[config.mk]
export PLATFORM = asap7
export DESIGN_NAME = logic_unit_arbiter
export DESIGN_NICKNAME = d
export VERILOG_FILES = /design/src/rtl/logic_unit_arbiter.sv
export SDC_FILE = /design/constraint.sdc
export NUM_CORES = 1
export LEC_CHECK = 0
export BUFFER_PORTS_ARGS = -buffer_cell BUFx2_ASAP7_75t_R
export CAP_MARGIN = 25
export CORE_ASPECT_RATIO = 0.7
export CORE_MARGIN = 1.2
export CORE_UTILIZATION = 45
export CORNER = TC
export CTS_CLUSTER_DIAMETER = 5
export DETAILED_ROUTE_END_ITERATION = 8
export PLACE_DENSITY = 0.76
export RECOVER_POWER = 100
export SLEW_MARGIN = 20
export SYNTH_ARGS = -nofsm -noshare
export SYNTH_HDL_FRONTEND = slang
export SYNTH_SLANG_ARGS = --single-unit
[constraint.sdc]
# times in ps, capacitances in fF
create_clock -name clk -period 377 [get_ports clk]
set_clock_uncertainty 5 [all_clocks]
set_input_delay 56.55 -clock clk [delete_from_list [all_inputs] [get_ports clk]]
set_output_delay 56.55 -clock clk [all_outputs]
set_load 3 [all_outputs]
[src/rtl/logic_unit_arbiter.sv]
`default_nettype none
// ============================================================================
// Module      : logic_unit_arbiter
// Description : Round-robin arbiter/sequencer sharing one combinational
//               16-bit logic unit (AND/OR/XOR/NOT) among NREQ requesters.
//               One operation in flight: IDLE -> EXEC -> RESP.
//               Build option LOGIC_UNIT_ARBITER_FIXED_PRIO_EN selects fixed
//               lowest-index-wins priority instead of round-robin.
// Revision    : 1.0 - initial release
// ============================================================================
module logic_unit_arbiter #(
  parameter int NREQ  = 4,
  parameter int WIDTH = 16,
  parameter int IDW   = 2
) (
  input  logic                  clk,
  input  logic                  rst_n,
  input  logic [NREQ-1:0]       req_valid_i,
  output logic [NREQ-1:0]       req_ready_o,
  input  logic [NREQ*WIDTH-1:0] req_a_i,
  input  logic [NREQ*WIDTH-1:0] req_b_i,
  input  logic [NREQ*3-1:0]     req_code_i,
  output logic [WIDTH-1:0]      lu_a_o,
  output logic [WIDTH-1:0]      lu_b_o,
  output logic [2:0]            lu_code_o,
  input  logic [WIDTH-1:0]      lu_c_i,
  output logic                  rsp_valid_o,
  input  logic                  rsp_ready_i,
  output logic [WIDTH-1:0]      rsp_data_o,
  output logic [IDW-1:0]        rsp_id_o,
  output logic                  rsp_err_o
);

  typedef enum logic [1:0] {
    ST_IDLE = 2'd0,
    ST_EXEC = 2'd1,
    ST_RESP = 2'd2
  } state_e;

  state_e           state_q, state_d;
  logic [WIDTH-1:0] a_q, a_d;
  logic [WIDTH-1:0] b_q, b_d;
  logic [2:0]       code_q, code_d;
  logic [IDW-1:0]   id_q, id_d;
  logic             rsp_valid_q, rsp_valid_d;
  logic [WIDTH-1:0] rsp_data_q, rsp_data_d;
  logic [IDW-1:0]   rsp_id_q, rsp_id_d;
  logic             rsp_err_q, rsp_err_d;
`ifndef LOGIC_UNIT_ARBITER_FIXED_PRIO_EN
  logic [IDW-1:0]   ptr_q, ptr_d;
`endif

  logic             gnt_vld;
  logic [IDW-1:0]   gnt_idx;
  logic [WIDTH-1:0] sel_a;
  logic [WIDTH-1:0] sel_b;
  logic [2:0]       sel_code;
  logic             code_legal;

  // Grant search: lowest index wins (fixed) or first valid from ptr upward (round-robin)
  always_comb begin : p_grant
    int idx;
    gnt_vld = 1'b0;
    gnt_idx = '0;
    idx     = 0;
`ifdef LOGIC_UNIT_ARBITER_FIXED_PRIO_EN
    for (int k = NREQ - 1; k >= 0; k--) begin
      if (req_valid_i[k]) begin
        gnt_vld = 1'b1;
        gnt_idx = IDW'(k);
      end
    end
`else
    for (int k = 0; k < NREQ; k++) begin
      idx = int'(ptr_q) + k;
      if (idx >= NREQ) idx = idx - NREQ;
      if (!gnt_vld && req_valid_i[idx]) begin
        gnt_vld = 1'b1;
        gnt_idx = IDW'(idx);
      end
    end
`endif
  end

  // Mux the granted requester's operands and opcode
  always_comb begin
    sel_a    = '0;
    sel_b    = '0;
    sel_code = '0;
    for (int i = 0; i < NREQ; i++) begin
      if (IDW'(i) == gnt_idx) begin
        sel_a    = req_a_i[i*WIDTH +: WIDTH];
        sel_b    = req_b_i[i*WIDTH +: WIDTH];
        sel_code = req_code_i[i*3 +: 3];
      end
    end
  end

  // Ready only toward the granted requester, and only while idle
  always_comb begin
    req_ready_o = '0;
    if (state_q == ST_IDLE && gnt_vld) req_ready_o[gnt_idx] = 1'b1;
  end

  // Opcode legality: only the four bitwise operations are recognised
  always_comb begin
    case (code_q)
      3'b000, 3'b001, 3'b010, 3'b100: code_legal = 1'b1;
      default:                        code_legal = 1'b0;
    endcase
  end

  // Next-state and datapath update for the IDLE/EXEC/RESP sequence
  always_comb begin
    state_d     = state_q;
    a_d         = a_q;
    b_d         = b_q;
    code_d      = code_q;
    id_d        = id_q;
    rsp_valid_d = rsp_valid_q;
    rsp_data_d  = rsp_data_q;
    rsp_id_d    = rsp_id_q;
    rsp_err_d   = rsp_err_q;
`ifndef LOGIC_UNIT_ARBITER_FIXED_PRIO_EN
    ptr_d       = ptr_q;
`endif
    case (state_q)
      ST_IDLE: begin
        // In IDLE a valid grant is by construction an accepted request
        if (gnt_vld) begin
          a_d     = sel_a;
          b_d     = sel_b;
          code_d  = sel_code;
          id_d    = gnt_idx;
          state_d = ST_EXEC;
        end
      end
      ST_EXEC: begin
        rsp_valid_d = 1'b1;
        rsp_id_d    = id_q;
        if (code_legal) begin
          rsp_data_d = lu_c_i;
          rsp_err_d  = 1'b0;
        end else begin
          rsp_data_d = '0;
          rsp_err_d  = 1'b1;
        end
        state_d = ST_RESP;
      end
      ST_RESP: begin
        if (rsp_ready_i) begin
          rsp_valid_d = 1'b0;
          rsp_err_d   = 1'b0;
          state_d     = ST_IDLE;
`ifndef LOGIC_UNIT_ARBITER_FIXED_PRIO_EN
          ptr_d = (id_q == IDW'(NREQ - 1)) ? '0 : id_q + 1'b1;
`endif
        end
      end
      default: state_d = ST_IDLE;
    endcase
  end

  // State and datapath registers, cleared asynchronously
  always_ff @(posedge clk or negedge rst_n) begin
    if (!rst_n) begin
      state_q     <= ST_IDLE;
      a_q         <= '0;
      b_q         <= '0;
      code_q      <= '0;
      id_q        <= '0;
      rsp_valid_q <= 1'b0;
      rsp_data_q  <= '0;
      rsp_id_q    <= '0;
      rsp_err_q   <= 1'b0;
`ifndef LOGIC_UNIT_ARBITER_FIXED_PRIO_EN
      ptr_q       <= '0;
`endif
    end else begin
      state_q     <= state_d;
      a_q         <= a_d;
      b_q         <= b_d;
      code_q      <= code_d;
      id_q        <= id_d;
      rsp_valid_q <= rsp_valid_d;
      rsp_data_q  <= rsp_data_d;
      rsp_id_q    <= rsp_id_d;
      rsp_err_q   <= rsp_err_d;
`ifndef LOGIC_UNIT_ARBITER_FIXED_PRIO_EN
      ptr_q       <= ptr_d;
`endif
    end
  end

  // The logic unit always sees the latched operation, so its inputs only move on acceptance
  assign lu_a_o      = a_q;
  assign lu_b_o      = b_q;
  assign lu_code_o   = code_q;
  assign rsp_valid_o = rsp_valid_q;
  assign rsp_data_o  = rsp_data_q;
  assign rsp_id_o    = rsp_id_q;
  assign rsp_err_o   = rsp_err_q;

endmodule
`default_nettype wire

Word-level counts from Yosys, hierarchy flattened
Index checks and enable logic that the tools add are counted.

storage, ports and cells
  register bits = 61
  bits in latches = 0
  memory bits (writable) = 0
  bits in read-only memories = 0
  input port bits = 163
  output and inout bits = 59
  word-level logic and storage cells = 105
  memories = 0

cells by class
  add/subtract/negate cells = 8
  multiply operators = 0
  div/mod/pow operators = 0
  $lt $le $gt $ge = 10
  eq/ne operators = 11
  shifts and indexed selects = 0
  multiplexer cells = 49
  bitwise logic cells = 0
  reduce and logical (&&, ||, !) cells = 17

operators with widths
  kind                                                                    count
  16-bit two-way mux                                                      9
  32-bit by 4-bit < comparator with 1-bit output (second input constant)  4
  32-bit two-way mux                                                      4
  1-bit two-way mux                                                       16
  2-bit two-way mux                                                       7
  3-bit two-way mux                                                       4
  3-bit by 3-bit subtractor with 4-bit output (second input constant)     3
  3-bit >= comparator (second input constant)                             3
  1-bit binary-select mux with 2-bit select                               4
  2-bit AND reduction                                                     4
  2-bit by 2-bit adder with 3-bit output (second input constant)          2
  2-bit one-hot mux with 3 select lines                                   1
  1-bit logical AND                                                       5
  2-bit equality test (first input constant)                              2
  2-bit equality test (second input constant)                             2
  2-bit zero test                                                         2
  4-bit two-way mux                                                       1
  2-bit inequality test (second input constant)                           2
  1-bit one-hot mux with 2 select lines                                   2
  4-bit OR reduction                                                      1
  2-bit by 3-bit subtractor with 4-bit output (second input constant)     1
  2-bit by 1-bit adder with 3-bit output (second input constant)          1
  3-bit by 1-bit equality test with 1-bit output (second input constant)  1
  3-bit by 2-bit equality test with 1-bit output (second input constant)  1
  11 further kinds                                                        13

Logic depth before layout (Yosys ltp)
Gate-level depths: netlist of the first run.

  depth in word-level cells = 20
  depth in mapped cells = 8
  mapped depth without buffers = 5

Worst setup path after synthesis of the first run
Ideal clock, no wire load.

  path kind = register to output
  start point = register ptr_q[1]
  end point = output req_ready_o[3]
  data arrival time = 260.7 ps
  required time = 315.4 ps
  path slack = 54.7 ps
  stages on the path, launching flop included = 7
  buffers on the path = 2
  cells stage by stage = DFFASRHQNx1 > BUFx6f > AND3x2 > NOR3x1 > BUFx2 > AND3x1 > AND3x1

on the way
  longest elaborated chain between the ends = 20
  elaborated cells on any way between the ends = 48
  classes of those cells = add/sub (7); order compare (6); mux (27); reduce/logical (8)

ends and longest elaborated chain
  element                                                                               line  RTL
  from (decl)                                                                           50    logic [IDW-1:0] ptr_q, ptr_d;
  from (signal assigned)                                                                190   ptr_q <= ptr_d;
  branches (longest 19 deep; another with 3-bit by 3-bit subtractor with 4-bit output)  n/a
  4-bit two-way mux *                                                                   102   if (state_q == ST_IDLE && gnt_vld) req_ready_o[gnt_idx] = 1'b1;
  to (decl)                                                                             19    output logic [NREQ-1:0] req_ready_o,

Every way passes the cells marked *. The select of a mux whose other input is x is not followed.

Final worst setup path of the first run
  start point = register state_q[1]
  end point = output req_ready_o[1]

on the way
  longest elaborated chain between the ends = 3

ends and longest elaborated chain
  element                 line  RTL
  from (decl)             40    state_e state_q, state_d;
  from (signal assigned)  180   state_q <= state_d;
  2-bit zero test         102
  1-bit logical AND       102
  4-bit two-way mux       102

Every way passes these cells.

==> flow_summary.json, run 1 <==
{
  "grt_pass1_vias": 5469,
  "dr_total_vias": 5916,
  "synth_top_area_share_pct": 36.2,
  "via_per_inst": 7.72,
  "min_path_type": "input port to flop",
  "area_growth_pct": 31.5,
  "fin_ws_ps": 16.1,
  "end_kind": "output pin",
  "firstDrtPassIters": 4,
  "syn-cell-area_um2": 63.8,
  "grt_pass1_wl_mm": 2.88,
  "wirelength_mm": 1.96,
  "drtAntennaViolNets": 0,
  "slowest_delay_ps": 79,
  "clkPwrFrac_pct": 11.5,
  "ys_seq_area_share_pct": 36.2,
  "seqPwrFrac_pct": 27.0,
  "grt_usage_pct": 11.1,
  "die_x_um": 16.6,
  "relSlewSlack_pct": 45.1,
  "critPathSlowestCell": "DFFASRHQNx1",
  "synthTopCellsByCount": "INVx1, DFFASRHQNx1, OA21x2, AO221x1",
  "yosys.area.top_type": "DFFASRHQNx1",
  "synth_compound_area_share_pct": 40.8,
  "io_pins": 222,
  "synth_cells": 423,
  "min_period_ps": 361,
  "row_count": 36,
  "grt-ovfl-total": 0,
  "cts_buffers": 9,
  "setup-tns-final_ps": 0,
  "path_cells": "AND2x2 -> OAI21x1 -> BUFx3 -> NOR3x1 -> BUFx2",
  "synth_xor_xnor_area_share_pct": 0.251,
  "cp-start-kind": "flop",
  "syn_area_per_cell_um2": 0.151,
  "pre_cts_ws_ps": 54.6,
  "cp_num_buf_inv": 2,
  "dp_hpwl_mm": 1.48,
  "ctsResizeCount": 0,
  "cts.sinks": 61,
  "netSwitchingPower_w": 0.000567,
  "setup.worst_path.class": "flop to output pin",
  "maxCapViolations": 0,
  "grt_max_degree": 38,
  "tritoncts": "done",
  "p_int_w": 0.000839,
  "clock_path_buffers": 2,
  "nets": 852,
  "irDropWorstVdd_mv": 4.57,
  "initial_utilization_pct": 46.4,
  "dieHeight_um": 12.4,
  "yosysWarnings": 1,
  "fmax_mhz": 2770,
  "p_sw_share_pct": 40.3,
  "yosys.area_share.simple_pct": 11.0,
  "clkTransAtPathRegs_ps": 21,
  "ys_top_cells_by_area": "DFFASRHQNx1, OA31x2, AO221x1, OA22x2, OA21x2",
  "detail_route.wl_per_cell_um": 2.56,
  "htree_levels": 3,
  "path_delay_family": "buffers and inverters",
  "port_buffers": 221,
  "insertedDiodeCount": 0,
  "gp_congestion": 0.576,
  "synth.most_common_cell": "INVx1",
  "synth-async-reset-ratio_pct": 100,
  "leakage_nw": 55.9,
  "slew_viol_final": 0,
  "comb_power_share_pct": 61.5,
  "cp.arrival_ps": 299,
  "cp_data_required_time_ps": 315,
  "coreArea_um2": 138,
  "rsz0062_at_grt": "no",
  "crit_path_max_fanout": 37,
  "dieArea_um2": 206,
  "ys.flop_type": "DFFASRHQNx1",
  "drc_errors": 0,
  "clkLatencyLatePin_ps": 62,
  "setup_viol": 0,
  "pwr_density_cell_nw_per_um2": 16800,
  "ys_seq_elements": 61,
  "root_buffer": "BUFx4",
  "drtIter0Drc": 128,
  "finalHoldViolCount": 0,
  "tightest_slew_ps": 176,
  "finalCritPeriodShare_pct": 95.7,
  "yosys.area_share.adder_pct": 0.206,
  "drive_gt1_share_pct": 55.8,
  "status": "finished, final reports clean",
  "synth_cell_types": 35,
  "synth_comb_area_leader": "compound AO/OA/AOI/OAI gates"
}
## registers in the layout, indices dropped and copies added, names as in the netlist
register,count
lu_a_o,16
lu_b_o,16
rsp_data_o,16
lu_code_o,3
id_q,2
ptr_q,2
rsp_id_o,2
state_q,2
rsp_err_o,1
rsp_valid_o,1
## stage by stage
step / hold WS, ps / instance area (um^2) / power, W / std cells / util (%)
after global placement: 51.8 / 81.8 / 0.00123 / 747 / 59.5
after CTS: 2.48 / 84.0 / 0.00141 / 765 / 61.1
after global routing: 1.54 / 83.9 / 0.00145 / 766 / 61.0
after floorplan: 30.4 / 66.4 / 0.00106 / 483 / -
final: 6.69 / 83.9 / 0.00141 / 766 / 61.0
after detailed placement: 52.1 / 81.8 / 0.00124 / 747 / 59.5
## cells in the final DEF, fill, tap and decap left out, types with 2 or more instances in the layout
cell type | netlist | final
AND3x1 | 6 | 6
AO22x1 | 16 | 16
BUFx4 | 0 | 9
NAND2x1 | 5 | 5
AND4x1 | 35 | 35
TIEHIx1 | 1 | 61
INVx3 | 0 | 2
AND2x2 | 9 | 9
OAI21x1 | 3 | 3
BUFx6f | 5 | 2
BUFx2 | 27 | 226
DFFASRHQNx1 | 61 | 61
OA21x2 | 42 | 42
INVx1 | 63 | 63
NOR3x1 | 2 | 2
OA22x2 | 35 | 35
NOR2x1 | 4 | 4
OA31x2 | 35 | 35
AO21x1 | 5 | 5
BUFx8 | 0 | 4
OA211x2 | 2 | 2
OR3x1 | 5 | 5
AO221x1 | 36 | 36
BUFx3 | 10 | 13
## power by group through the flow
stage	sequential, W	combinational [W]	clock, W
finish	0.000380	0.000864	0.000162
detailed placement	0.000391	0.000850	0
global placement	0.000389	0.000840	0
floorplan	0.000381	0.000680	0
global route	0.000384	0.000899	0.000170
CTS	0.000380	0.000864	0.000164
## final timing paths
| check | from | to | slack [ps] | cells after the start |
|---|---|---|---|---|
| setup / recovery | state_q[1] | req_ready_o[1] | 16 | 5 |
| hold / removal | lu_c_i[14] | rsp_data_o[14] | 7 | 2 |
| setup reg to reg | ptr_q[0] | lu_b_o[0] | 19 | 6 |
| hold reg to reg | rsp_valid_o | rsp_valid_o | 51 | 1 |
| max in group asynchronous | rst_n | lu_a_o[13] | 205 | 3 |
| min in group asynchronous | rst_n | lu_a_o[4] | 15 | 2 |
## cells by family after synthesis
| group | after synthesis |
|---|---|
| compound gates | 178 |
| buf+inv | 110 |
| simple gates | 71 |
| flops | 61 |
| xor+xnor | 1 |
| fa+ha+maj | 1 |
| other cells | 1 |
## final cells by class
class,count,area [um^2]
Fill cell,754,53.6
Clock inverter,2,0.146
Multi-Input combinational cell,251,33.3
Timing Repair Buffer,241,17.9
Clock buffer,14,1.82
Tie cell,61,2.67
Inverter,64,2.81
Sequential cell,61,23.1
Tap cell,72,2.10
## timing repair
item,CTS,global route
hold buffers,0,1
endpoints found under the hold margin,0,2
setup buffers,2,0
setup endpoints to repair,1,0
## layer usage
layer / share of wire [%] / vias up / global-route usage (%) / wire (um)
M2: 35 / 3100 / 24.9 / 683
M6: 0 / 0 / 0 / 0
M5: 8.2 / 0 / 4.92 / 160
M4: 14 / 158 / 4.46 / 273
M1: - / 2063 / - / -
M3: 43 / 595 / 20.6 / 845
M7: 0 / - / 0 / 0
Note: power is estimated with default switching activity, not from simulation.
==> run 2, diff against run 1 <==
BUFFER_PORTS_ARGS = -buffer_cell BUFx3_ASAP7_75t_R   (was -buffer_cell BUFx2_ASAP7_75t_R)
==> run 2 against run 1 <==
Compared with the run above:
- clock power decreased by 4%
- cell count increased by 0.39%
- sequential power about the same
- hold slack got worse by 1.3 ps
- combinational power increased by 2.3%
- critical path depth unchanged
- clock-buffer cell count unchanged
- final area increased by 3.1%
- global-route usage increased by 0.23 points
- die area unchanged
==> flow_summary.json, run 2 (synthesis results as in run 1) <==
{
  "cp_data_required_time_ps": 315,
  "reg2reg_to": "lu_b_o[13]",
  "setup_viol": 0,
  "clkTransAtPathRegs_ps": 21,
  "irDropWorstVdd_mv": 4.50,
  "clkPwrFrac_pct": 10.9,
  "seqPwrFrac_pct": 26.7,
  "clkLatencyLatePin_ps": 63,
  "cp.arrival_ps": 299,
  "wl_m4_um": 292,
  "drt-m2-wl_um": 681,
  "drtIter0Drc": 215,
  "setup-tns-final_ps": 0,
  "hold_end": "rsp_data_o[10]",
  "detail_route.wl_per_cell_um": 2.56,
  "setup.worst_path.class": "flop to output pin",
  "firstDrtPassIters": 4,
  "min_path_type": "input port to flop",
  "p_sw_share_pct": 40.2,
  "comb_power_share_pct": 62.4,
  "die_x_um": 16.6,
  "dp_hpwl_mm": 1.49,
  "grt-ovfl-total": 0,
  "maxCapViolations": 0,
  "wirelength_mm": 1.97,
  "dr_total_vias": 5846,
  "root_buffer": "BUFx4",
  "fmax_mhz": 2780,
  "slew_viol_final": 0,
  "finalCritPeriodShare_pct": 95.6,
  "nets": 855,
  "maxUsedRoutingLayer": "M5",
  "initial_utilization_pct": 46.4,
  "fillers": 749,
  "mostFrequentLayoutCells": "BUFx3, BUFx2, INVx1, DFFASRHQNx1, TIEHIx1",
  "slowest_delay_ps": 72,
  "status": "finished, final reports clean",
  "row_count": 36,
  "insertedDiodeCount": 0,
  "area_growth_pct": 35.6,
  "grt_pass1_wl_mm": 2.95,
  "dieArea_um2": 206,
  "port_buffers": 221,
  "htree_levels": 3,
  "coreArea_um2": 138,
  "leakage_nw": 61.8,
  "dieHeight_um": 12.4,
  "grt_usage_pct": 11.4,
  "rsz0062_at_grt": "no",
  "cp-start-kind": "flop",
  "finalHoldViolCount": 0,
  "io_pins": 222,
  "final_cell_area_um2": 86.5,
  "cts_buffers": 9,
  "place_area_um2": 85.0,
  "clock_path_buffers": 2,
  "layout.cells.non_filler": 769,
  "drtAntennaViolNets": 0,
  "mostFrequentLayoutCell": "BUFx3",
  "crit_path_max_fanout": 7,
  "grt_max_degree": 62,
  "place_inst": 747,
  "path_cells": "BUFx2 -> OR3x1 -> AND3x1 -> AND3x1 -> BUFx2",
  "drc_errors": 0,
  "routed-wl-m3_um": 848,
  "min_path_cells": 2,
  "p_int_w": 0.000848,
  "netSwitchingPower_w": 0.000570,
  "pwr_density_cell_nw_per_um2": 16400,
  "via_per_inst": 7.60,
  "reg2reg_from": "ptr_q[0]",
  "min_period_ps": 360,
  "rrSetupSlack_ps": 37,
  "tritoncts": "done",
  "end_kind": "output pin",
  "tightest_slew_ps": 297,
  "cts.sinks": 61,
  "grt_pass1_vias": 5381,
  "critPathSlowestCell": "DFFASRHQNx1",
  "hold_start": "lu_c_i[10]",
  "rr_worst_depth": 7,
  "drive_gt1_share_pct": 56.1,
  "gp_congestion": 0.558,
  "relSlewSlack_pct": 7.22
}
==> run 2: worst max path at each step <==
| stage | endpoint | slack (ps) | start | depth (start not counted) |
|---|---|---|---|---|
| global route | req_ready_o[3] | 6 | ptr_q[0] | 5 |
| CTS | req_ready_o[2] | 9 | ptr_q[0] | 5 |
| floorplan | req_ready_o[3] | 55 | ptr_q[1] | 6 |
| detailed placement | lu_b_o[0] | 42 | ptr_q[1] | 6 |
| global placement | lu_b_o[9] | 47 | ptr_q[1] | 6 |
| finish | req_ready_o[3] | 17 | ptr_q[0] | 5 |
==> run 2: power groups by stage <==
stage / Clock, W / Combinational, W / Sequential, W
after floorplan: 0 / 0.000680 / 0.000381
after global placement: 0 / 0.000894 / 0.000390
after detailed placement: 0 / 0.000901 / 0.000390
after CTS: 0.000156 / 0.000919 / 0.000379
after global routing: 0.000163 / 0.000921 / 0.000383
final: 0.000155 / 0.000884 / 0.000379
==> run 2: layer usage <==
metal / vias to the layer above / GRT usage (%)
M1: 2069 / -
M2: 3053 / 25.1
M3: 570 / 20.7
M4: 154 / 5.83
M5: 0 / 4.52
M6: 0 / 0
M7: - / 0
==> run 2: layout make-up <==
cell class                 count  area, um^2  share of cell area, %
multi-input combinational    251        33.4                   38.6
tie                           61        2.67                   3.08
sequential                    61        23.1                   26.7
clock buffer                  14        1.68                   1.94
timing repair buffer         244        20.6                   23.8
inverter                      64        2.81                   3.25
clock inverter                 2       0.146                  0.169
tap                           72        2.10                   2.43
==> run 2: what timing repair did <==
action / in CTS / in global routing
pin swaps: 0 / 1
setup buffers: 3 / 2
hold endpoints to repair: 0 / 1
cloned: 0 / 0
hold buffers: 0 / 1
setup endpoints to repair: 2 / 2
resized for setup: 0 / 1
==> run 2: worst max-delay path, delay by kind of cell, from the launching register on <==
| kind | cells | cell delay [ps] |
|---|---|---|
| buf+inv | 2 | 55 |
| flops | 1 | 72 |
| simple gates | 3 | 109 |
==> run 2: through the flow <==
step	setup slack [ps]	power [W]	util, %	hold WS (ps)
finish	16.8	0.00142	62.9	5.44
global route	5.91	0.00147	62.9	0.547
CTS	9.38	0.00145	63.4	3.93
detailed placement	42.4	0.00129	61.8	52.2
global placement	47.1	0.00128	61.8	51.5
floorplan	54.7	0.00106	-	30.4
==> run 3, diff against run 2 <==
ABC_AREA = 1   (was default)
CORE_UTILIZATION = 35   (was 45)
GPL_ROUTABILITY_DRIVEN = 0   (was default)
PLACE_DENSITY = default   (was 0.76)
==> run 3 against run 2 <==
Compared with the run above:
- the flow now finishes with violations (negative setup slack)
- final area grew 23%
- sequential share of layout area shrank 5.0 points
- register-to-register slack lost 58 ps
- hold slack lost 0.97 ps
- synthesized area grew 19%
- cell count grew 33%
- die area grew 43%
- routed wire length grew 5.4%
- first-iteration DRC count shrank 56%
- sequential cell count is the same
- critical endpoint is now req_ready_o[0]
==> flow_summary.json, run 3 <==
{
  "status": "finished, violations left",
  "violations": "negative setup slack",
  "synth-async-reset-ratio_pct": 100,
  "io_pins": 222,
  "yosys.area_share.simple_pct": 39.3,
  "synthTopCellsByCount": "INVx1, NOR2x1, AOI21x1, DFFASRHQNx1, NOR3x1",
  "layout.cells.non_filler": 1026,
  "die_x_um": 20.0,
  "tritoncts": "done",
  "drc_errors": 0,
  "mostFrequentLayoutCells": "BUFx3, INVx1, NOR2x1, BUFx2, AOI21x1",
  "fmax_mhz": 2370,
  "synth_top_area_share_pct": 30.4,
  "synth_cell_types": 29,
  "place_inst": 974,
  "root_buffer": "BUFx4",
  "synth_cells": 606,
  "fin_ws_ps": -44.3,
  "area_growth_pct": 40.2,
  "nets": 1094,
  "finalHoldViolCount": 0,
  "setup.worst_path.class": "flop to output pin",
  "cts.sinks": 61,
  "fin_util_pct": 50.0,
  "crit_path_max_fanout": 6,
  "relSlewSlack_pct": 2.92,
  "rsz0062_at_grt": "yes",
  "grt_pass1_wl_mm": 3.18,
  "insertedDiodeCount": 0,
  "coreArea_um2": 213,
  "dieArea_um2": 295,
  "yosys.area.top_type": "DFFASRHQNx1",
  "synth_compound_area_share_pct": 16.6,
  "firstDrtPassIters": 3,
  "clock_path_buffers": 2,
  "detail_route.wl_per_cell_um": 2.03,
  "grt_max_degree": 62,
  "drive_gt1_share_pct": 37.6,
  "synth_comb_area_leader": "simple AND/OR/NAND/NOR gates",
  "dr_total_vias": 6271,
  "dp_hpwl_mm": 1.66,
  "finalCritPeriodShare_pct": 112,
  "mostFrequentLayoutCell": "BUFx3",
  "slew_viol_final": 0,
  "synth.most_common_cell": "INVx1",
  "cp_data_required_time_ps": 315,
  "cp-start-kind": "flop",
  "grt_pass1_vias": 5993,
  "clkTransAtPathRegs_ps": 23,
  "row_count": 45,
  "syn-cell-area_um2": 76.0,
  "syn_area_per_cell_um2": 0.125,
  "ys.flop_type": "DFFASRHQNx1",
  "min_period_ps": 421,
  "maxCapViolations": 0,
  "initial_utilization_pct": 35.7,
  "clkLatencyLatePin_ps": 63,
  "cp.arrival_ps": 360,
  "yosys.area_share.adder_pct": 0.173,
  "dieHeight_um": 14.7,
  "cts_buffers": 9,
  "drtAntennaViolNets": 0,
  "htree_levels": 3,
  "ys_seq_area_share_pct": 30.4,
  "tightest_slew_ps": 311,
  "ys_seq_elements": 61,
  "end_kind": "output pin",
  "setup-tns-final_ps": -405,
  "yosysWarnings": 1,
  "synth_xor_xnor_area_share_pct": 0.633,
  "via_per_inst": 6.11,
  "drtIter0Drc": 94,
  "grt_usage_pct": 8.55,
  "grt-ovfl-total": 0,
  "ys_top_cells_by_area": "DFFASRHQNx1, NOR3x1, NOR2x1, AOI21x1, NAND3x1",
  "min_path_type": "input port to flop",
  "wirelength_mm": 2.08,
  "setup_viol": 37,
  "port_buffers": 221
}
## run 3: changes by cell type in the layout (fill, tap and decap cells not counted), moves of 36 or more
cell,previous run,this run
NOR2x1,4,89
INVx1,63,133
AOI21x1,1,64
NOR3x1,2,50
NAND3x1,0,37
AO221x1,36,0
## run 3: worst max-delay path, cell delays in order, from the launching register on
cell and delay (ps):
DFFASRHQNx1 68, BUFx6f 29, XOR2x2 42, OAI21x1 21, NAND2x2 21, NOR2x1 20
OAI21x1 21, BUFx6f 25, NAND2x2 12, NOR2x1 11, BUFx3 22
## run 3: repair_timing
| action | CTS | global route |
|---|---|---|
| setup buffers | 17 | 7 |
| hold buffers | 0 | 11 |
| pin swaps | 34 | 20 |
| cloned | 2 | 2 |
| resized for setup | 24 | 26 |
| hold endpoints to repair | 0 | 11 |
| endpoints found under the setup margin | 21 | 39 |
## run 3: per-stage QoR
stage	instance area, um^2	hold WS, ps	setup slack, ps
3_3_place_gp	100	64.1	-5.36
6_report	107	4.47	-44.3
4_1_cts	105	0.589	-46.5
3_5_place_dp	100	65.2	-7.11
5_1_grt	107	0.0222	-61.7
2_1_floorplan	78.7	30.4	0.674
## run 3: kinds of logic after synthesis
family | after synthesis
AND/OR/NAND/NOR | 259
buffers and inverters | 172
flip-flops | 61
AO/OA/AOI/OAI | 109
XOR/XNOR | 3
adder cells (fa/ha/maj) | 1
other | 1
## run 3: area by class of cell
class	count	area, um^2
Tap cell	90	2.62
Inverter	139	6.31
Clock inverter	5	0.408
Multi-Input combinational cell	373	44.3
Tie cell	61	2.67
Fill cell	1245	107
Clock buffer	11	1.20
Timing Repair Buffer	286	26.0
Sequential cell	61	23.1
## run 3: final timing paths
kind                        startpoint        endpoint  slack (ps)  cells after the start
hold reg to reg            rsp_valid_o     rsp_valid_o          63                      2
hold / removal               lu_c_i[9]   rsp_data_o[9]           4                      2
setup reg to reg              ptr_q[0]      lu_a_o[15]         -21                     15
max in group asynchronous        rst_n         id_q[1]         258                      1
setup / recovery              ptr_q[0]  req_ready_o[0]         -44                     10
min in group asynchronous        rst_n      lu_b_o[14]          34                      1
## run 3: per-layer routing
metal | GRT usage (%) | up-vias | part of all wire, % | wire length [um]
M4 | 5.81 | 123 | 14 | 287
M5 | 3.04 | 0 | 6.0 | 125
M7 | 0 | - | 0 | 0
M2 | 20.1 | 3302 | 42 | 879
M3 | 13.4 | 373 | 38 | 786
M6 | 0 | 0 | 0 | 0
M1 | - | 2473 | - | -
Power of run 3 is left out: the tool's default activity adds up to more than one toggle a clock period on the data nets, which glitch-free logic cannot reach.
